## src/rtl/seq_approx_mul.sv

```systemverilog
// ----------------------------------------------------------------------------
// seq_approx_mul
//
// Iterative shift-add unsigned multiplier. One multiplier bit is handled per
// clock. An exact and a truncated (approximate) accumulator are built side by
// side so the approximation error is known exactly at the end of every
// operation. Results whose error exceeds ET are counted in a saturating
// violation counter.
//
// Handshake (both sides): a transfer happens on a rising edge where valid and
// ready are both high. in_ready is high only in IDLE. out_valid is high only
// in DONE, and every out_* result stays constant until the transfer edge.
// There is no overlap between operations.
//
// Ports:
//   clk, rst         rising-edge clock, synchronous active-high reset
//   in_valid/ready   operand handshake; in_a, in_b, approx_en are sampled on it
//   out_valid/ready  result handshake
//   out_prod         approximate product if approx_en was set, else exact
//   out_err          exact product minus out_prod (never negative)
//   out_err_flag     out_err > ET
//   viol_cnt         saturating count of delivered results with the flag set
//   cnt_clr          synchronous clear of viol_cnt (wins over an increment)
//   dbg_state        current FSM state (0 IDLE, 1 RUN, 2 DONE)
// ----------------------------------------------------------------------------
module seq_approx_mul #(
  parameter int WIDTH = 8,
  parameter int TRUNC = 4,
  parameter int ET    = 7,
  parameter int CNT_W = 16
) (
  input  logic                 clk,
  input  logic                 rst,
  input  logic                 in_valid,
  output logic                 in_ready,
  input  logic [WIDTH-1:0]     in_a,
  input  logic [WIDTH-1:0]     in_b,
  input  logic                 approx_en,
  output logic                 out_valid,
  input  logic                 out_ready,
  output logic [2*WIDTH-1:0]   out_prod,
  output logic [2*WIDTH-1:0]   out_err,
  output logic                 out_err_flag,
  output logic [CNT_W-1:0]     viol_cnt,
  input  logic                 cnt_clr,
  output logic [1:0]           dbg_state
);

  localparam int PW    = 2 * WIDTH;
  localparam int IDX_W = (WIDTH > 1) ? $clog2(WIDTH) : 1;

  // Columns kept by the approximate datapath. TRUNC >= PW keeps nothing.
  localparam logic [PW-1:0] KEEP_MASK = (TRUNC >= PW) ? '0 : ({PW{1'b1}} << TRUNC);
  localparam logic [PW-1:0] ET_V      = PW'(ET);
  localparam logic [IDX_W-1:0] LAST_IDX = IDX_W'(WIDTH - 1);

  typedef enum logic [1:0] {
    S_IDLE = 2'd0,
    S_RUN  = 2'd1,
    S_DONE = 2'd2
  } state_t;

  state_t            state;
  logic [WIDTH-1:0]  a_q;
  logic [WIDTH-1:0]  b_q;
  logic              appx_q;
  logic [PW-1:0]     exact_acc;
  logic [PW-1:0]     appx_acc;
  logic [IDX_W-1:0]  idx;

  logic [PW-1:0]     pp;
  logic [PW-1:0]     exact_nxt;
  logic [PW-1:0]     appx_nxt;
  logic [PW-1:0]     err_nxt;

  assign dbg_state = state;

  // Partial product of the current bit and the accumulator values after it.
  // The last RUN cycle loads the outputs straight from these so out_valid
  // rises on the same edge that the final bit is accumulated.
  always_comb begin
    pp = '0;
    if (b_q[idx]) pp = {{WIDTH{1'b0}}, a_q} << idx;
    exact_nxt = exact_acc + pp;
    appx_nxt  = appx_acc + (appx_q ? (pp & KEEP_MASK) : pp);
    // Approximate accumulation only ever drops bits, so this never wraps.
    err_nxt   = exact_nxt - appx_nxt;
  end

  always_ff @(posedge clk) begin
    if (rst) begin
      state        <= S_IDLE;
      in_ready     <= 1'b1;
      out_valid    <= 1'b0;
      out_prod     <= '0;
      out_err      <= '0;
      out_err_flag <= 1'b0;
      viol_cnt     <= '0;
      a_q          <= '0;
      b_q          <= '0;
      appx_q       <= 1'b0;
      exact_acc    <= '0;
      appx_acc     <= '0;
      idx          <= '0;
    end else begin
      // Counter sits beside the FSM; clear wins over a same-edge increment.
      if (cnt_clr) begin
        viol_cnt <= '0;
      end else if (out_valid && out_ready && out_err_flag && (viol_cnt != {CNT_W{1'b1}})) begin
        viol_cnt <= viol_cnt + 1'b1;
      end

      case (state)
        S_IDLE: begin
          if (in_valid) begin
            a_q       <= in_a;
            b_q       <= in_b;
            appx_q    <= approx_en;
            exact_acc <= '0;
            appx_acc  <= '0;
            idx       <= '0;
            in_ready  <= 1'b0;
            state     <= S_RUN;
          end
        end

        // Always WIDTH cycles, even for zero operands, so latency is fixed.
        S_RUN: begin
          exact_acc <= exact_nxt;
          appx_acc  <= appx_nxt;
          idx       <= idx + 1'b1;
          if (idx == LAST_IDX) begin
            out_prod     <= appx_nxt;
            out_err      <= err_nxt;
            out_err_flag <= (err_nxt > ET_V);
            out_valid    <= 1'b1;
            state        <= S_DONE;
          end
        end

        S_DONE: begin
          if (out_ready) begin
            out_valid <= 1'b0;
            in_ready  <= 1'b1;
            state     <= S_IDLE;
          end
        end

        default: begin
          out_valid <= 1'b0;
          in_ready  <= 1'b1;
          state     <= S_IDLE;
        end
      endcase
    end
  end

endmodule

```

## config.mk

```make
export PLATFORM = asap7
export DESIGN_NAME = seq_approx_mul
export DESIGN_NICKNAME = d
export VERILOG_FILES = /design/src/rtl/seq_approx_mul.sv
export SDC_FILE = /design/constraint.sdc
export NUM_CORES = 1
export LEC_CHECK = 0
export BUFFER_PORTS_ARGS = -buffer_cell BUFx2_ASAP7_75t_R
export CELL_PAD_IN_SITES_DETAIL_PLACEMENT = 1
export CELL_PAD_IN_SITES_GLOBAL_PLACEMENT = 1
export CORE_MARGIN = 3
export CORE_UTILIZATION = 52
export CORNER = TC
export DETAILED_ROUTE_END_ITERATION = 16
export HOLD_SLACK_MARGIN = 10.0
export PLACE_DENSITY_LB_ADDON = 0.1
export RECOVER_POWER = 50
export SYNTH_ARGS = -nofsm -noshare
export SYNTH_HDL_FRONTEND = slang
export SYNTH_SLANG_ARGS = --single-unit
export TNS_END_PERCENT = 1
```

## constraint.sdc

```tcl
# times in ps, capacitances in fF
create_clock -name clk -period 1175 [get_ports clk]
set_input_delay 58.75 -clock clk [delete_from_list [all_inputs] [get_ports clk]]
set_output_delay 58.75 -clock clk [all_outputs]
set_load 10 [all_outputs]
```

## asap7_excerpts/config.mk

```make
# From asap7/config.mk (excerpt)
# The design's config.mk overrides what is set with ?=.
export DONT_USE_CELLS          = *x1p*_ASAP7* *xp*_ASAP7*
export DONT_USE_CELLS          += SDF* ICG*
export PLACE_DENSITY ?= 0.60
export MIN_ROUTING_LAYER       ?= M2
export MIN_CLK_ROUTING_LAYER   ?= M4
export MAX_ROUTING_LAYER       ?= M7
```

## asap7_excerpts/tech.lef

```lef
# From asap7/lef/asap7_tech_1x_201209.lef (excerpt)
LAYER M2
  TYPE ROUTING ;
  DIRECTION HORIZONTAL ;
  WIDTH 0.018 ;
  PITCH 0.045 0.036 ;
END M2
LAYER M3
  TYPE ROUTING ;
  DIRECTION VERTICAL ;
  PITCH 0.036 ;
  WIDTH 0.018 ;
END M3
LAYER M4
  TYPE ROUTING ;
  DIRECTION HORIZONTAL ;
  PITCH 0.048 ;
  WIDTH 0.024 ;
END M4
LAYER M5
  TYPE ROUTING ;
  DIRECTION VERTICAL ;
  PITCH 0.048 ;
  WIDTH 0.024 ;
END M5
LAYER M6
  TYPE ROUTING ;
  DIRECTION HORIZONTAL ;
  PITCH 0.064 ;
  WIDTH 0.032 ;
END M6
LAYER M7
  TYPE ROUTING ;
  DIRECTION VERTICAL ;
  PITCH 0.064 ;
  WIDTH 0.032 ;
  TYPE ROUTING ;
  DIRECTION VERTICAL ;
END M7
# From asap7/lef/asap7sc7p5t_28_R_1x_220121a.lef (excerpt)
SITE asap7sc7p5t
  CLASS CORE ;
  SIZE 0.054 BY 0.270 ;
END asap7sc7p5t
```

## asap7_excerpts/setRC.tcl

```tcl
# From asap7/setRC.tcl (excerpt)
# Resistance in kohm and capacitance in fF, per um of wire. Final timing uses extracted values instead.
set_layer_rc -layer M2 -resistance 4.62311E-02 -capacitance 1.84542E-01
set_layer_rc -layer M3 -resistance 3.63251E-02 -capacitance 1.53955E-01
set_layer_rc -layer M4 -resistance 2.03083E-02 -capacitance 1.89434E-01
set_layer_rc -layer M5 -resistance 1.93005E-02 -capacitance 1.71593E-01
set_layer_rc -layer M6 -resistance 1.18619E-02 -capacitance 1.76146E-01
set_layer_rc -layer M7 -resistance 1.25311E-02 -capacitance 1.47030E-01
set_wire_rc -signal -resistance 3.23151E-02 -capacitance 1.73323E-01
set_wire_rc -clock -resistance 5.13971E-02 -capacitance 1.44549E-01
```

## asap7_excerpts/cells.lib

```liberty
/* An excerpt, not the whole library; the values are those that the flow read. It holds, for a
   selection of cell families, the type with the most total area after synthesis (run 1). Some cells
   of the worst setup path after synthesis (run 1) are included. Delay tables are given for some
   arcs of that path. Where several tables fit an arc's edges, the slowest sets its delay; tables
   that set no delay on this path are left out. Further tables are examples, with their first few
   index points only. Units and nominal conditions, the same in each file, are given once.
   Everything else is left out. */
/* asap7/lib/NLDM/asap7sc7p5t_AO_RVT_TT_nldm_211120.lib.gz */
library (asap7sc7p5t_AO_RVT_TT_nldm_211120) {
  delay_model : table_lookup;
  capacitive_load_unit (1,ff);
  leakage_power_unit : "1pW";
  time_unit : "1ps";
  voltage_unit : "1V";
  nom_temperature : 25;
  nom_voltage : 0.7;
  operating_conditions (PVT_0P7V_25C) {
    process : 1;
    temperature : 25;
    voltage : 0.7;
  }
  lu_table_template (delay_template_7x7_x1) {
    variable_1 : input_net_transition;
    variable_2 : total_output_net_capacitance;
  }
  cell (AOI21x1_ASAP7_75t_R) {
    area : 0.11664;
    pin (Y) {
      direction : output;
      function : "(!A1 * !B) + (!A2 * !B)";
      max_capacitance : 23.04;
      timing () {
        related_pin : "A1";
        timing_sense : negative_unate;
        timing_type : combinational;
        cell_fall (delay_template_7x7_x1) {
          index_1 ("5, 10, 20, 40, 80, 160, 320");
          index_2 ("0.36, 0.72, 1.44, 2.88, 5.76, 11.52, 23.04");
          values ( \
            "6.9247, 8.00895, 10.1289, 14.2799, 22.5099, 38.838, 71.5147", \
            "8.50124, 9.59464, 11.6793, 15.8575, 24.0835, 40.409, 73.1227", \
            "10.8871, 12.3065, 14.8763, 19.2206, 27.3657, 43.7184, 76.4218", \
            "13.9507, 15.9235, 19.3821, 25.0564, 34.2292, 50.5157, 82.9706", \
            "17.9599, 20.5863, 25.2465, 32.6864, 45.0458, 64.0724, 96.4819", \
            "23.1879, 26.6457, 32.806, 42.8356, 59.5936, 84.6131, 123.871", \
            "29.6373, 34.2868, 42.3219, 55.9951, 78.002, 112.476, 164.129" \
          );
        }
      }
    }
    pin (A1) {
      direction : input;
      capacitance : 1.11252;
    }
    pin (A2) {
      direction : input;
      capacitance : 0.963289;
    }
    pin (B) {
      direction : input;
      capacitance : 1.13437;
    }
  }
}
/* asap7/lib/NLDM/asap7sc7p5t_OA_RVT_TT_nldm_211120.lib.gz */
library (asap7sc7p5t_OA_RVT_TT_nldm_211120) {
  cell (OA211x2_ASAP7_75t_R) {
    area : 0.11664;
    leakage_power () {
      value : 158.446;
    }
    pin (Y) {
      direction : output;
      function : "(A1 * B * C) + (A2 * B * C)";
      max_capacitance : 92.16;
    }
    pin (A1) {
      direction : input;
      capacitance : 0.488092;
    }
    pin (A2) {
      direction : input;
      capacitance : 0.516908;
    }
    pin (B) {
      direction : input;
      capacitance : 0.393812;
    }
    pin (C) {
      direction : input;
      capacitance : 0.404454;
    }
  }
}
/* asap7/lib/NLDM/asap7sc7p5t_SEQ_RVT_TT_nldm_220123.lib */
library (asap7sc7p5t_SEQ_RVT_TT_nldm_220123) {
  power_lut_template (passive_power_template_7x1) {
    variable_1 : input_transition_time;
  }
  cell (DFFHQNx1_ASAP7_75t_R) {
    area : 0.2916;
    leakage_power () {
      value : 229.737;
    }
    pin (QN) {
      direction : output;
      function : "IQN";
      max_capacitance : 46.08;
    }
    pin (CLK) {
      direction : input;
      capacitance : 0.474736;
      internal_power () {
        when : "(!D * !QN)";
        fall_power (passive_power_template_7x1) {
          index_1 ("5, 10, 20");
          values ( \
            "0.573837, 0.570405, 0.564506" \
          );
        }
      }
    }
    pin (D) {
      direction : input;
      capacitance : 0.558822;
    }
    ff (IQN,IQNN) {
      clocked_on : "CLK";
      next_state : "!D";
    }
  }
}
/* asap7/lib/NLDM/asap7sc7p5t_SIMPLE_RVT_TT_nldm_211120.lib.gz */
library (asap7sc7p5t_SIMPLE_RVT_TT_nldm_211120) {
  lu_table_template (delay_template_7x7_x1) {
    variable_1 : input_net_transition;
    variable_2 : total_output_net_capacitance;
  }
  power_lut_template (power_template_7x7_x1) {
    variable_1 : input_transition_time;
    variable_2 : total_output_net_capacitance;
  }
  cell (AND2x2_ASAP7_75t_R) {
    area : 0.08748;
    leakage_power () {
      value : 149.786;
    }
    pin (Y) {
      direction : output;
      function : "(A * B)";
      max_capacitance : 92.16;
    }
    pin (A) {
      direction : input;
      capacitance : 0.483326;
    }
    pin (B) {
      direction : input;
      capacitance : 0.526322;
    }
  }
  cell (MAJx2_ASAP7_75t_R) {
    area : 0.13122;
    pin (Y) {
      direction : output;
      function : "(A * B) + (A * C) + (B * C)";
      max_capacitance : 92.16;
      timing () {
        related_pin : "C";
        timing_sense : positive_unate;
        timing_type : combinational;
        when : "(!A * B)";
        cell_fall (delay_template_7x7_x1) {
          index_1 ("5, 10, 20, 40, 80, 160, 320");
          index_2 ("1.44, 2.88, 5.76, 11.52, 23.04, 46.08, 92.16");
          values ( \
            "27.1026, 30.654, 36.5086, 46.7065, 65.8418, 103.434, 178.365", \
            "28.7274, 32.2831, 38.1369, 48.3379, 67.4714, 105.066, 179.999", \
            "31.6061, 35.1627, 41.0159, 51.2183, 70.3566, 107.958, 182.889", \
            "36.8218, 40.3671, 46.2383, 56.4334, 75.5673, 113.171, 188.101", \
            "44.6411, 48.3506, 54.463, 64.8294, 84.0649, 121.66, 196.604", \
            "55.4399, 59.5234, 65.8787, 76.5576, 95.9765, 133.694, 208.677", \
            "70.453, 75.0153, 81.9651, 93.1067, 112.764, 150.518, 225.639" \
          );
        }
      }
    }
    pin (A) {
      direction : input;
      capacitance : 0.597618;
    }
    pin (B) {
      direction : input;
      capacitance : 1.12771;
    }
    pin (C) {
      direction : input;
      capacitance : 0.95901;
    }
  }
  cell (NAND2x1_ASAP7_75t_R) {
    area : 0.08748;
    leakage_power () {
      value : 91.2355;
    }
    pin (Y) {
      direction : output;
      function : "(!A) + (!B)";
      max_capacitance : 46.08;
    }
    pin (A) {
      direction : input;
      capacitance : 0.990183;
    }
    pin (B) {
      direction : input;
      capacitance : 0.990331;
    }
  }
  cell (NOR2x1_ASAP7_75t_R) {
    area : 0.08748;
    pin (Y) {
      direction : output;
      function : "(!A * !B)";
      max_capacitance : 46.08;
      timing () {
        related_pin : "A";
        timing_sense : negative_unate;
        timing_type : combinational;
        cell_rise (delay_template_7x7_x1) {
          index_1 ("5, 10, 20, 40, 80, 160, 320");
          index_2 ("0.72, 1.44, 2.88, 5.76, 11.52, 23.04, 46.08");
          values ( \
            "9.49606, 12.3667, 18.0219, 29.2492, 51.6506, 96.4158, 185.878", \
            "11.0345, 13.9278, 19.6124, 30.8605, 53.2708, 98.0424, 187.542", \
            "13.4771, 16.6966, 22.4117, 33.688, 56.1423, 100.93, 190.424", \
            "16.7342, 20.6124, 27.3509, 39.1046, 61.6119, 106.296, 196.011", \
            "20.8504, 25.9927, 34.468, 48.3573, 72.3288, 116.989, 206.751", \
            "25.2769, 32.434, 43.7216, 61.7229, 90.5384, 138.6, 228.136", \
            "29.8446, 39.6717, 55.2448, 79.5158, 115.908, 174.668, 271.132" \
          );
        }
      }
    }
    pin (A) {
      direction : input;
      capacitance : 1.00136;
    }
    pin (B) {
      direction : input;
      capacitance : 1.01718;
    }
  }
  cell (XNOR2x2_ASAP7_75t_R) {
    area : 0.16038;
    leakage_power () {
      value : 236.537;
    }
    pin (Y) {
      direction : output;
      function : "(A * B) + (!A * !B)";
      max_capacitance : 92.16;
      internal_power () {
        related_pin : "B";
        when : "!A";
        rise_power (power_template_7x7_x1) {
          index_1 ("5, 10, 20");
          index_2 ("1.44, 2.88, 5.76");
          values ( \
            "0.489691, 0.497529, 0.505231", \
            "0.485732, 0.493245, 0.500665", \
            "0.479902, 0.487415, 0.495257" \
          );
        }
      }
    }
    pin (A) {
      direction : input;
      capacitance : 0.972655;
    }
    pin (B) {
      direction : input;
      capacitance : 0.940348;
    }
  }
}
```

; ---- The excerpt's cells in the synthesized netlist (run 1)
[synth_cell_usage]
columns = cell_type, count, total_area_um2
row1 = DFFHQNx1, 105, 30.618
row2 = XNOR2x2, 53, 8.500
row3 = NAND2x1, 93, 8.136
row4 = OA211x2, 67, 7.815
row5 = AND2x2, 61, 5.336
row6 = MAJx2, 26, 3.412
row7 = NOR2x1, 32, 2.799
row8 = AOI21x1, 18, 2.100
row9 = other types (39), 457, 45.140
row10 = all cells, 912, 113.855

; ---- Slew, load and delay along the worst setup path after synthesis (run 1)
; OpenSTA, ideal clock, no wires.
[synth_launch]
kind = reg2reg
launch_clock_arrival_ps = 0.0
[synth_arcs]
columns = cell_type, arc, edge_in_out, input_transition_ps, fanout, load_fF, cell_delay_ps
row1 = DFFHQNx1, CLK -> QN, rise -> fall, 0.0, 6, 3.58, 60.2
row2 = BUFx2, A -> Y, fall -> fall, 39.4, 10, 6.09, 39.0
row3 = BUFx2, A -> Y, fall -> fall, 25.3, 10, 6.39, 34.8
row4 = OA21x2, A2 -> Y, fall -> fall, 25.9, 1, 0.58, 28.0
row5 = OA21x2, A2 -> Y, fall -> fall, 8.7, 3, 1.62, 25.2
row6 = AND4x1, D -> Y, fall -> fall, 12.0, 5, 3.45, 28.1
row7 = AND2x2, B -> Y, fall -> fall, 26.1, 1, 1.49, 26.5
row8 = FAx1, CI -> CON, fall -> rise, 10.4, 2, 1.08, 23.1
row9 = INVx1, A -> Y, rise -> fall, 40.3, 3, 3.79, 28.0
row10 = NOR2x1, A -> Y, fall -> rise, 33.2, 1, 0.48, 14.4
row11 = AO221x1, B2 -> Y, rise -> rise, 13.2, 2, 1.59, 29.1
row12 = AO21x1, A1 -> Y, rise -> rise, 21.1, 3, 2.24, 26.8
row13 = AOI21x1, A1 -> Y, rise -> fall, 24.0, 6, 3.19, 21.3
row14 = OA21x2, A1 -> Y, fall -> fall, 27.4, 3, 2.35, 31.5
row15 = OR4x1, C -> Y, fall -> fall, 14.6, 3, 2.17, 45.4
row16 = AND2x2, A -> Y, fall -> fall, 24.0, 1, 0.96, 25.7
row17 = MAJx2, C -> Y, fall -> fall, 8.7, 1, 0.96, 27.1
row18 = MAJx2, C -> Y, fall -> fall, 10.7, 1, 1.49, 29.1
row19 = FAx1, CI -> SN, fall -> fall, 12.5, 4, 4.03, 101.4
row20 = XOR2x2, B -> Y, fall -> rise, 83.2, 1, 0.99, 51.3
row21 = NAND2x1, A -> Y, rise -> fall, 13.0, 1, 1.06, 10.4
row22 = OA31x2, A3 -> Y, fall -> fall, 12.5, 1, 0.84, 24.1
row23 = XNOR2x2, B -> Y, fall -> rise, 11.3, 2, 1.46, 30.2
row24 = OA31x2, A2 -> Y, rise -> rise, 12.6, 1, 0.56, 25.8
[synth_path_end]
t_arrival_ps = 786.7
required_time_ps = 1155.2
slack_ps = 368.5

==> results.txt, run 1 <==
The run finished with clean final reports. The die outline height is 20.8 um. Summing internal, switching and leakage power gives 0.247 mW. Based on the critical path, the design can be clocked at up to 1.08 GHz. Once the clock tree was built, the setup fixing pass inserted 0 buffers. The post-detailed-route DRC marker count is 0. The worst register-to-register path begins at idx[1]. The post-detailed-placement cell area came out at 119 um2. TritonCTS built the clock tree.

The post-synthesis cell count came out at 912. The post-route clock period utilization came out at 0.792. The endpoint identified for the worst register-to-register timing path is out_err_flag. The I/O pin count came out at 75. The final number of max-transition violations was 0. The fraction of synthesized cell area taken by the top area cell type is 0.269. The clock period minus worst slack came out at 930 ps.

In the synthesized netlist the dominant register cell turns out to be DFFHQNx1. The number of I/O port buffers came out at 74. The total setup violations reported at the end of the flow is 0.

The finished cells cover 122 um2. The maximum clock path buffer count is 2. The standby leakage power came out at 123 nW. Compared with the post-synthesis result, the final layout area differs by 7.35%.

Counting distinct cell types in the post-synthesis netlist gives 47. In the detailed route, the total length drawn on M3 is 1280 um. The cell type contributing the most total cell area after synthesis is DFFHQNx1.

STA classifies the critical path startpoint as a register. The maximum number of pins on one net before global-route repair is 49. The async set or reset register ratio after synthesis came out at 0. The routed length per instance is 2.47 um. Counting instances, the worst hold path has a depth of 2. The final sum of negative setup slack came out at 0 ps.

For this configuration, the core starts out at a cell density of 0.540. The max capacitance violation total is 0. The number of cell instances on the worst register-to-register path came out at 21. The overall via count from detail_route came out at 8422.

The worst-margin pin slew came out at 242 ps. The total number of yosys warnings is 1. The required time of the critical path is 1235 ps. The total standard cell area after synthesis is 114 um2.

The iteration-0 DRC count of the detailed router came out at 182. The number of global-route vias before repair came out at 7817. The routability congestion estimate from global placement is 0.564.

At the later pin of the worst-skew pair, clock insertion delay measures 72 ps. The final net count came out at 998. The number of detailed-routing iterations run before antenna repair is 4. Clock-pin slew was measured on the worst setup and hold paths at 34 ps.

The horizontal die dimension came out at 20.8 um. The fraction of final layout cells with drive strength greater than 1 is 0.438. The wire length of the first global-routing pass is 4140 um.

The startpoint of the most critical hold path is in_a[6]. STA puts the critical path data arrival time at 990 ps. The path class of the tightest hold or removal check is in -> reg. Setup repair after global routing left no endpoint under its margin. Counting every net in the synthesized netlist gives 942. The floorplan row count came out at 53. STA classifies the critical path endpoint as a register. The class of the most critical setup path is reg -> reg. The number of levels the H-tree was split into came out at 3. The worst setup slack after layout came out at 245 ps.

The M2 wire length is 1090 um. The routed wire length on M4 came out at 234 um. The full die area is 433 um2. The utilization after layout came out at 0.579. The final global-route overflow total is 0.

In the post-synthesis netlist, the biggest area contributors are DFFHQNx1 27%, XNOR2x2 7.5%, NAND2x1 7.1%. Counting the buffers created by CTS gives 9. The final wirelength is 2670 um. Along the worst path, the maximum fanout reaches 28. The count of nets left with antenna violations once routing finished came out at 0. The number of hold violations in the final report is 0.

The total core area is 211 um2. The clock net in this run drives a total of 105 sinks. The share of the Yosys chip area taken by registers is 0.269. The worst ir drop on vdd came out at 606 uV. The detailed-route vias per instance came out at 7.81. The worst slew slack as a fraction of its limit is 0.244. After synthesis the netlist holds a flip-flop and latch count of 105. The combined global-route utilization of all metal layers came out at 0.0729.

The worst hold path endpoint is a_q[6]. Dividing total power by cell area gives a power density of 2020 nW/um2. The root buffer selected by CTS is BUFx4. Prior to clock tree synthesis, the placed netlist has a worst setup slack of 268 ps. Across all register-to-register paths, the minimum setup slack is 245 ps.

Once the clock tree was built, the resizer swapped 0 gates to a different size. The total inserted antenna cells came out at 0. Detailed placement ended at an HPWL of 2130 um. The average instance area after synthesis is 0.125 um2. The maximum clock skew at final layout is 6.53 ps.
power by group:
group | internal, mW | leakage [nW] | switching [mW]
registers | 0.107 | 23.1 | 0.00309
clock network | 0.0294 | 2.91 | 0.0422
logic | 0.0304 | 96.6 | 0.0343
total | 0.167 | 123 | 0.0795
cell usage after synthesis (12+ instances only):
cell type  number
AND2x2         61
AND3x1         37
AO21x1         30
AOI21x1        18
BUFx2          33
DFFHQNx1      105
INVx1         102
MAJx2          26
NAND2x1        93
NOR2x1         32
OA211x2        67
OA21x2         36
OAI21x1        12
OAI22x1        23
OR2x2          41
OR3x1          27
OR4x1          12
XNOR2x2        53
per-stage QoR:
| step | instances | hold slack [ps] |
|---|---|---|
| final | 1079 | 14.9 |
| after global routing | 1079 | 10.1 |
| after CTS | 1070 | 12.5 |
| after detailed placement | 1053 | 58.2 |
| after global placement | 1053 | 57.5 |
| after floorplan | 912 | 53.5 |
worst max-delay path: stages, from the launching register on:
cell and delay (ps):
DFFHQNx1 142, INVx1 74, OA21x2 41, AND4x1 32, AND2x2 30, FAx1 26, INVx1 30, NOR2x1 16
AO221x1 32, AO21x1 30, AOI21x1 28, OA21x2 36, OR4x1 48, AND2x2 27, MAJx2 30, MAJx2 31
FAx1 109, XOR2x2 59, NAND2x1 11, OA31x2 24, XNOR2x2 30, OA31x2 26
sequential cells by signal (all words and copies together), names as in the netlist, 2 cells and up:
register   flops
viol_cnt      16
idx            3
out_prod      16
dbg_state      2
out_err       16
exact_acc     16
b_q            8
a_q            8
appx_acc      16
cell families after synthesis:
kind of cell,after synthesis,share of synthesized area
buf+inv,145,0.0716
simple gates,324,0.258
compound gates,237,0.262
fa+ha+maj,34,0.0443
flops,105,0.269
xor+xnor,67,0.0949
area by class of cell:
type                    count  area, um2
clock buffers              11       1.56
inverters                 103       4.51
well taps                 106       3.09
flip-flops and latches    105       30.6
repair buffers             87       6.37
multi-input cells         662       75.1
clock inverters             5      0.991
fillers                  1537       88.7
layout by cell type, fill, tap and decap left out, types with 5 or more instances in the layout:
cell type | Yosys | layout
AND2x2 | 61 | 61
AND3x1 | 37 | 37
AND4x1 | 6 | 6
AO211x2 | 5 | 5
AO21x1 | 30 | 30
AO31x2 | 5 | 5
AO32x1 | 11 | 11
AOI21x1 | 18 | 18
BUFx2 | 33 | 85
BUFx4 | 0 | 9
DFFHQNx1 | 105 | 105
FAx1 | 8 | 8
INVx1 | 102 | 103
MAJx2 | 26 | 26
NAND2x1 | 93 | 93
NOR2x1 | 32 | 32
NOR3x1 | 5 | 5
OA211x2 | 67 | 67
OA21x2 | 36 | 36
OA31x2 | 7 | 7
OAI21x1 | 12 | 12
OAI22x1 | 23 | 23
OR2x2 | 41 | 41
OR3x1 | 27 | 27
OR4x1 | 12 | 12
XNOR2x2 | 53 | 53
XOR2x2 | 10 | 10
repair_timing:
action	4_1_cts	5_1_grt
hold buffers	1	9
setup endpoints to repair	0	0
hold endpoints to repair	3	9
layer usage:
layer	share of wire	vias to the layer above	GRT usage
M1	-	3235	-
M2	0.41	4705	0.172
M3	0.48	418	0.147
M4	0.088	64	0.0175
M5	0.023	0	0.0136
M6	0	0	0
M7	0	-	0
worst max-delay path by stage:
stage                      start  cells past startpoint            to  slack [ps]
final                     idx[1]                     21  out_err_flag         245
after global routing      idx[1]                     21  out_err_flag         226
after CTS                 idx[0]                     17  out_err_flag         261
after detailed placement  idx[0]                     17  out_err_flag         268
after global placement    idx[0]                     17  out_err_flag         294
after floorplan           idx[0]                     23  out_err_flag         369
Power figures use the tool's default switching activity.
==> inputs of run 2 (changes only) <==
CORE_UTILIZATION = 48   (was 52)
clock period = 968 ps   (was 1175 ps; I/O delays follow)
==> run 2 against run 1 <==
Net effect: sequential share of layout area fell by 0.31 points; cell count rose by 1.8%; critical path depth fell by 4; critical path type unchanged; highest routed layer unchanged; sequential power increased by 21%.
==> results.txt, run 2 (synthesis gave the netlist of run 1 again) <==
Status: finished clean (unchanged). The number of hold violations in the final report came to 0 (unchanged). The root buffer selected by CTS is BUFx4 (unchanged).

Unrepaired setup endpoints after global routing: false (unchanged). The overall via count from detail_route is 8186 (was 8422). The maximum clock skew at final layout is 7.60 ps (was 6.53 ps).

The final global-route overflow total is 0 (unchanged). The total setup violations reported at the end of the flow is 0 (unchanged). The final cell area excluding filler cells is 124 um2 (was 122 um2). The worst slew slack as a fraction of its limit is 0.146 (was 0.244).

The number of levels the H-tree was split into came to 3 (unchanged). The total inserted antenna cells is 0 (unchanged). The routed length per instance is 2.39 um (was 2.47 um). The clock transition at the registers of the reported paths was 38 ps (was 34 ps). The maximum number of pins on one net before global-route repair came out at 87 (was 49). The detailed-route vias per instance came out at 7.46 (was 7.81). The post-detailed-route DRC marker count was 0 (unchanged). The type of destination of the critical path is a register (unchanged). The final net count came out at 1011 (was 998). The path category of the worst min-delay check was in -> reg (unchanged). The max capacitance violation total is 0 (unchanged). The number of cell instances on the worst register-to-register path came to 17 (was 21).

The number of detailed-routing iterations run before antenna repair is 4 (unchanged). The utilization after layout was 0.534 (was 0.579). The startpoint of the most critical hold path is out_ready (was in_a[6]). The arrival time at the worst endpoint came to 917 ps (was 990 ps).

The iteration-0 DRC count of the detailed router came out at 285 (was 182). The maximum clock path buffer count came to 2 (unchanged). The clock period minus worst slack came to 859 ps (was 930 ps). The CTS tree is built (unchanged). The number of cells on the worst hold path is 4 (was 2). The horizontal die dimension came out at 21.4 um (was 20.8 um). The TritonCTS buffer count came out at 9 (unchanged).

Leading cell types in the layout, fill and taps excluded: 105 x DFFHQNx1, 101 x INVx1, 97 x BUFx2 (was 105 x DFFHQNx1, 103 x INVx1, 93 x NAND2x1). The routed wire length on M4 came out at 194 um (was 234 um). The most common library cell in the layout ignoring fill and taps is DFFHQNx1 (unchanged). The required time of the critical path came out at 1026 ps (was 1235 ps). The post-detailed-placement cell area is 119 um2 (about the same). The worst ir drop on vdd is 731 uV (was 606 uV). The number of buffer and inverter stages on the critical path is 1 (was 2). The layout-stage area growth over the synthesis result came to 8.71% (was 7.35%).

The worst hold path endpoint is in_ready (was a_q[6]). The number of global-route vias before repair was 7528 (was 7817). The power consumption came out at 0.301 mW (was 0.247 mW). The insertion delay of the later-clocked pin in the worst-skew pair came out at 73 ps (was 72 ps). The post-DP HPWL is 2050 um (was 2130 um). The class of the most critical setup path was reg -> reg (unchanged). The fill cell total of the finished layout came out at 1685 (was 1537).

The areal power density over the cells came to 2430 nW/um2 (was 2020 nW/um2). The family of cells with the greatest summed delay on the critical path is compound AO/OA/AOI/OAI gates (unchanged). The quantity of gates resized following cts is 0 (unchanged).

The sequential cell area is 30.6 um2 (unchanged). The combined global-route utilization of all metal layers came to 0.0672 (was 0.0729). The peak per-stage delay on the critical path came out at 109 ps (was 142 ps). The total core area was 232 um2 (was 211 um2). The floorplan row count is 56 (was 53). The final wirelength came out at 2630 um (was 2670 um). The total M3 wirelength after detailed routing came out at 1180 um (was 1280 um). The highest net fanout along the worst path was 18 (was 28).

The fmax is 1.16 GHz (was 1.08 GHz). The worst-margin pin slew came out at 273 ps (was 242 ps). The wire length of the first global-routing pass came to 4000 um (was 4140 um). The footprint of the multi-input gates came out at 75.1 um2 (unchanged).

The M2 wire length is 1180 um (was 1090 um). The initial core utilization came out at 0.491 (was 0.540). The standby leakage power came out at 124 nW (was 123 nW). The number of I/O port buffers came to 74 (unchanged). The die outline height came out at 21.4 um (was 20.8 um). The launch point of the worst reg-to-reg path was idx[0] (was idx[1]).

The worst reg2reg path endpoint is out_err_flag (unchanged). The slowest library cell on the worst path is FAx1 (was DFFHQNx1). List of cells traversed by the critical path: INVx1 > OAI21x1 > AO21x1 > AO32x1 > XNOR2x2 > AND3x1 > OA21x2 > OR4x1 > AND2x2 > MAJx2 > MAJx2 > FAx1 > XOR2x2 > NAND2x1 > OA31x2 > XNOR2x2 > OA31x2 (was INVx1 > OA21x2 > AND4x1 > AND2x2 > FAx1 > INVx1 > NOR2x1 > AO221x1 > AO21x1 > AOI21x1 > OA21x2 > OR4x1 > AND2x2 > MAJx2 > MAJx2 > FAx1 > XOR2x2 > NAND2x1 > OA31x2 > XNOR2x2 > OA31x2). The routability congestion estimate from global placement came out at 0.577 (was 0.564). The post-route clock period utilization came out at 0.887 (was 0.792). The I/O pin count came out at 75 (unchanged). The kind of start point of the critical path is a register (unchanged). The full die area came out at 458 um2 (was 433 um2). The final number of max-transition violations came out at 0 (unchanged). The residual antenna-violating net count after detailed routing is 0 (unchanged). The slack of the worst reg-to-reg path came out at 109 ps (was 245 ps). The final sum of negative setup slack came to 0 ps (unchanged).

The fraction of final layout cells with drive strength greater than 1 came out at 0.447 (was 0.438). The sink count of the clock tree came out at 105 (unchanged).
run 2: area by class of cell:
| type | instances | share of cell area |
|---|---|---|
| multi-input combinational | 662 | 0.607 |
| sequential | 105 | 0.247 |
| timing repair buffer | 100 | 0.0593 |
| inverter | 103 | 0.0366 |
| tap | 112 | 0.0264 |
| clock inverter | 6 | 0.0127 |
| clock buffer | 10 | 0.0110 |
run 2: through the flow:
stage	worst slack [ps]	instances	hold WS (ps)
after detailed placement	121	1062	58.2
after floorplan	162	912	43.1
after global routing	79.5	1098	13.6
after global placement	128	1062	59.5
after CTS	115	1098	13.4
final	109	1098	17.7
run 2: where the power goes:
part	switching [mW]	total, mW	internal [mW]	leakage [nW]
sequential	0.00324	0.134	0.130	23.1
combinational	0.0412	0.0789	0.0376	97.7
clock	0.0553	0.0884	0.0331	2.92
total	0.0997	0.301	0.201	124
run 2: worst reg2reg max path, stage delays in order (launching register included):
cell      delay (ps)
DFFHQNx1          99
INVx1             67
OAI21x1           35
AO21x1            81
AO32x1            80
XNOR2x2           52
AND3x1            18
OA21x2            21
OR4x1             47
AND2x2            27
MAJx2             29
MAJx2             30
FAx1             109
XOR2x2            59
NAND2x1           11
OA31x2            25
XNOR2x2           31
OA31x2            26
run 2: routing by layer:
layer	track usage	share of wire	up-vias
M1	-	-	3262
M2	0.166	0.45	4587
M3	0.127	0.45	275
M4	0.0180	0.074	62
M5	0.0146	0.028	0
M6	0	0	0
M7	0	0	-
run 2: how the worst max path moves through the flow:
stage / start / endpoint / slack (ps) / cells after the start
floorplan: idx[0] / out_err_flag / 162 / 23
global placement: idx[0] / out_err_flag / 128 / 17
detailed placement: idx[0] / out_err_flag / 121 / 17
CTS: idx[0] / out_err_flag / 115 / 17
global route: idx[0] / out_err_flag / 79 / 17
finish: idx[0] / out_err_flag / 109 / 17
run 2: repair_timing:
action                                 CTS  global route
setup buffers                            0             0
hold buffers                            20             0
endpoints found under the hold margin   20             0
==> inputs of run 3 (changes only) <==
GPL_TIMING_DRIVEN = 0   (was default)
MAX_ROUTING_LAYER = M5   (was default)
clock period = 850 ps   (was 968 ps; I/O delays follow)
==> run 3 against run 2 <==
Net effect: die area unchanged; clock skew increased by 0.48 ps; sequential share of layout area decreased by 1.0 points; worst hold slack about the same; flip-flop and latch count unchanged; sequential power increased by 13%; utilization increased by 2.3 points; critical endpoint unchanged; largest cell class unchanged; largest power group unchanged.
==> results.txt, run 3 (synthesis gave the netlist of run 1 again) <==
The routability congestion estimate from global placement was 0.622 (was 0.577). The total inserted antenna cells is 0 (unchanged). The total M3 wirelength after detailed routing is 1300 um (was 1180 um). The final net count is 1075 (was 1011). The number of cell instances on the worst register-to-register path is 23 (was 17). The number of hold violations in the final report is 0 (unchanged). The number of detailed-routing iterations run before antenna repair is 4 (unchanged). The number of I/O port buffers came out at 74 (unchanged). The type of destination of the critical path is a register (unchanged).

The standby leakage power is 132 nW (was 124 nW). The kind of start point of the critical path is a register (unchanged). The I/O pin count is 75 (unchanged). The overall via count from detail_route is 8619 (was 8186). The detailed-route vias per instance is 7.42 (was 7.46). The insertion delay of the later-clocked pin in the worst-skew pair came out at 74 ps (was 73 ps). The routed wire length on M4 came out at 210 um (was 194 um). The first element of the critical path is idx[0] (unchanged).

The minimum hold slack came to 17.7 ps (about the same). The total core area came out at 232 um2 (unchanged). The layout-stage area growth over the synthesis result came to 13.3% (was 8.71%).

The final sum of negative setup slack is 0 ps (unchanged). The filler-free cell count of the finished design came to 1162 (was 1098). The post-route clock period utilization was 0.954 (was 0.887). The worst-margin pin slew came to 109 ps (was 273 ps). The TritonCTS buffer count is 9 (unchanged). The utilization after layout came out at 0.557 (was 0.534). The routed length per instance was 2.44 um (was 2.39 um). The M2 wire length is 1240 um (was 1180 um). Leading cell types in the layout, fill and taps excluded: 145 x BUFx2, 104 x DFFHQNx1, 102 x INVx1 (was 105 x DFFHQNx1, 101 x INVx1, 97 x BUFx2).

The placed instance count is 1098 (was 1062). The clock period minus worst slack is 811 ps (was 859 ps). The clock transition at the registers of the reported paths came out at 39 ps (was 38 ps). The die outline height is 21.4 um (unchanged). The wire length of the first global-routing pass is 4310 um (was 4000 um). The iteration-0 DRC count of the detailed router came out at 207 (was 285).

The launch point of the worst reg-to-reg path is idx[0] (unchanged). The areal power density over the cells was 2660 nW/um2 (was 2430 nW/um2). The combined global-route utilization of all metal layers came out at 0.0954 (was 0.0672).

The maximum clock path buffer count came to 2 (unchanged). The post-detailed-route DRC marker count is 0 (unchanged). The CTS tree is built (unchanged). The post-detailed-placement cell area was 123 um2 (was 119 um2). The required time of the critical path is 910 ps (was 1026 ps). The maximum clock skew at final layout is 8.08 ps (was 7.60 ps). The floorplan row count is 56 (unchanged). The maximum number of pins on one net before global-route repair is 23 (was 87).

The initial core utilization came out at 0.491 (unchanged). The fill cell total of the finished layout came out at 1712 (was 1685). The horizontal die dimension is 21.4 um (unchanged).

The arrival time at the worst endpoint was 871 ps (was 917 ps). The number of global-route vias before repair is 7891 (was 7528). The path category of the worst min-delay check is in -> reg (unchanged).

The highest net fanout along the worst path came out at 19 (was 18). The sink count of the clock tree is 105 (unchanged). The final number of max-transition violations is 0 (unchanged). The post-DP HPWL is 2250 um (was 2050 um). The worst ir drop on vdd came out at 874 uV (was 731 uV). The total setup violations reported at the end of the flow came out at 0 (unchanged). The residual antenna-violating net count after detailed routing is 0 (unchanged).

The fmax came out at 1.23 GHz (was 1.16 GHz). The number of levels the H-tree was split into came out at 3 (unchanged). The worst slew slack as a fraction of its limit is 0.658 (was 0.146). The most common library cell in the layout ignoring fill and taps is BUFx2 (was DFFHQNx1). The final global-route overflow total is 0 (unchanged).

The slack of the worst reg-to-reg path is 39 ps (was 109 ps). The worst reg2reg path endpoint is out_err_flag (unchanged). The fraction of final layout cells with drive strength greater than 1 came out at 0.481 (was 0.447). The max capacitance violation total was 0 (unchanged). The capture point of the critical path is out_err_flag (unchanged). The class of the most critical setup path is reg -> reg (unchanged). The root buffer selected by CTS is BUFx4 (unchanged).

Status: finished clean (unchanged). The full die area was 458 um2 (unchanged). The final cell area excluding filler cells is 129 um2 (was 124 um2). Unrepaired setup endpoints after global routing: false (unchanged). The final wirelength came out at 2840 um (was 2630 um).
==> run 3: cell type report <==
cell class	instances	area, um2	area share
clock buffer	9	0.919	0.00712
inverter	103	4.52	0.0350
buffer	41	3.56	0.0276
timing repair buffer	123	9.11	0.0706
multi-input combinational	662	75.1	0.582
clock inverter	7	1.95	0.0151
tap	112	3.27	0.0253
sequential	105	30.6	0.237
==> run 3: worst min-delay path by stage <==
stage | depth (start not counted) | slack (ps) | from | endpoint
floorplan | 1 | 37 | rst | idx[1]
global placement | 1 | 59 | viol_cnt[15] | viol_cnt[15]
detailed placement | 1 | 58 | viol_cnt[15] | viol_cnt[15]
CTS | 3 | 10 | in_a[5] | a_q[5]
global route | 4 | 15 | cnt_clr | viol_cnt[1]
finish | 4 | 18 | rst | idx[1]
==> run 3: timing repair <==
item	in CTS	in global routing
pin swaps	4	1
setup buffers	8	2
hold buffers	35	4
gates resized for setup	1	1
endpoints found under the setup margin	4	3
endpoints found under the hold margin	27	4
==> run 3: critical path: stages, from the launching register on <==
cell and delay [ps]:
DFFHQNx2 79, BUFx3 43, OA21x2 33, OA21x2 26, AND4x1 32, AND2x2 29, FAx1 33, INVx1 31
NOR2x1 15, AO221x1 32, AO21x1 29, AOI21x1 26, OA21x2 35, OR4x1 48, AND2x2 27, MAJx2 31
MAJx2 32, FAx1 53, BUFx3 27, XOR2x2 35, NAND2x1 11, OA31x2 25, XNOR2x2 31, OA31x2 26
==> run 3: through the flow <==
stage	worst slack, ps	power, mW
floorplan	43.5	0.239
global placement	-40.8	0.251
detailed placement	-45.3	0.252
CTS	3.00	0.344
global route	14.1	0.353
finish	39.0	0.343
==> run 3: per-layer routing <==
layer  vias to the layer above  share of wire  global-route usage
M1                        3387              -                   -
M4                          60          0.074              0.0183
M3                         345           0.46               0.142
M5                           0          0.029              0.0139
M7                           -              0                   -
M2                        4827           0.44               0.181
M6                           0              0                   -
==> run 3: power breakdown <==
part	switching, mW	leakage [nW]	internal (mW)	total (mW)
Clock	0.0658	2.54	0.0278	0.0936
Sequential	0.00307	23.2	0.148	0.151
Combinational	0.0504	106	0.0473	0.0978
Total	0.119	132	0.224	0.343
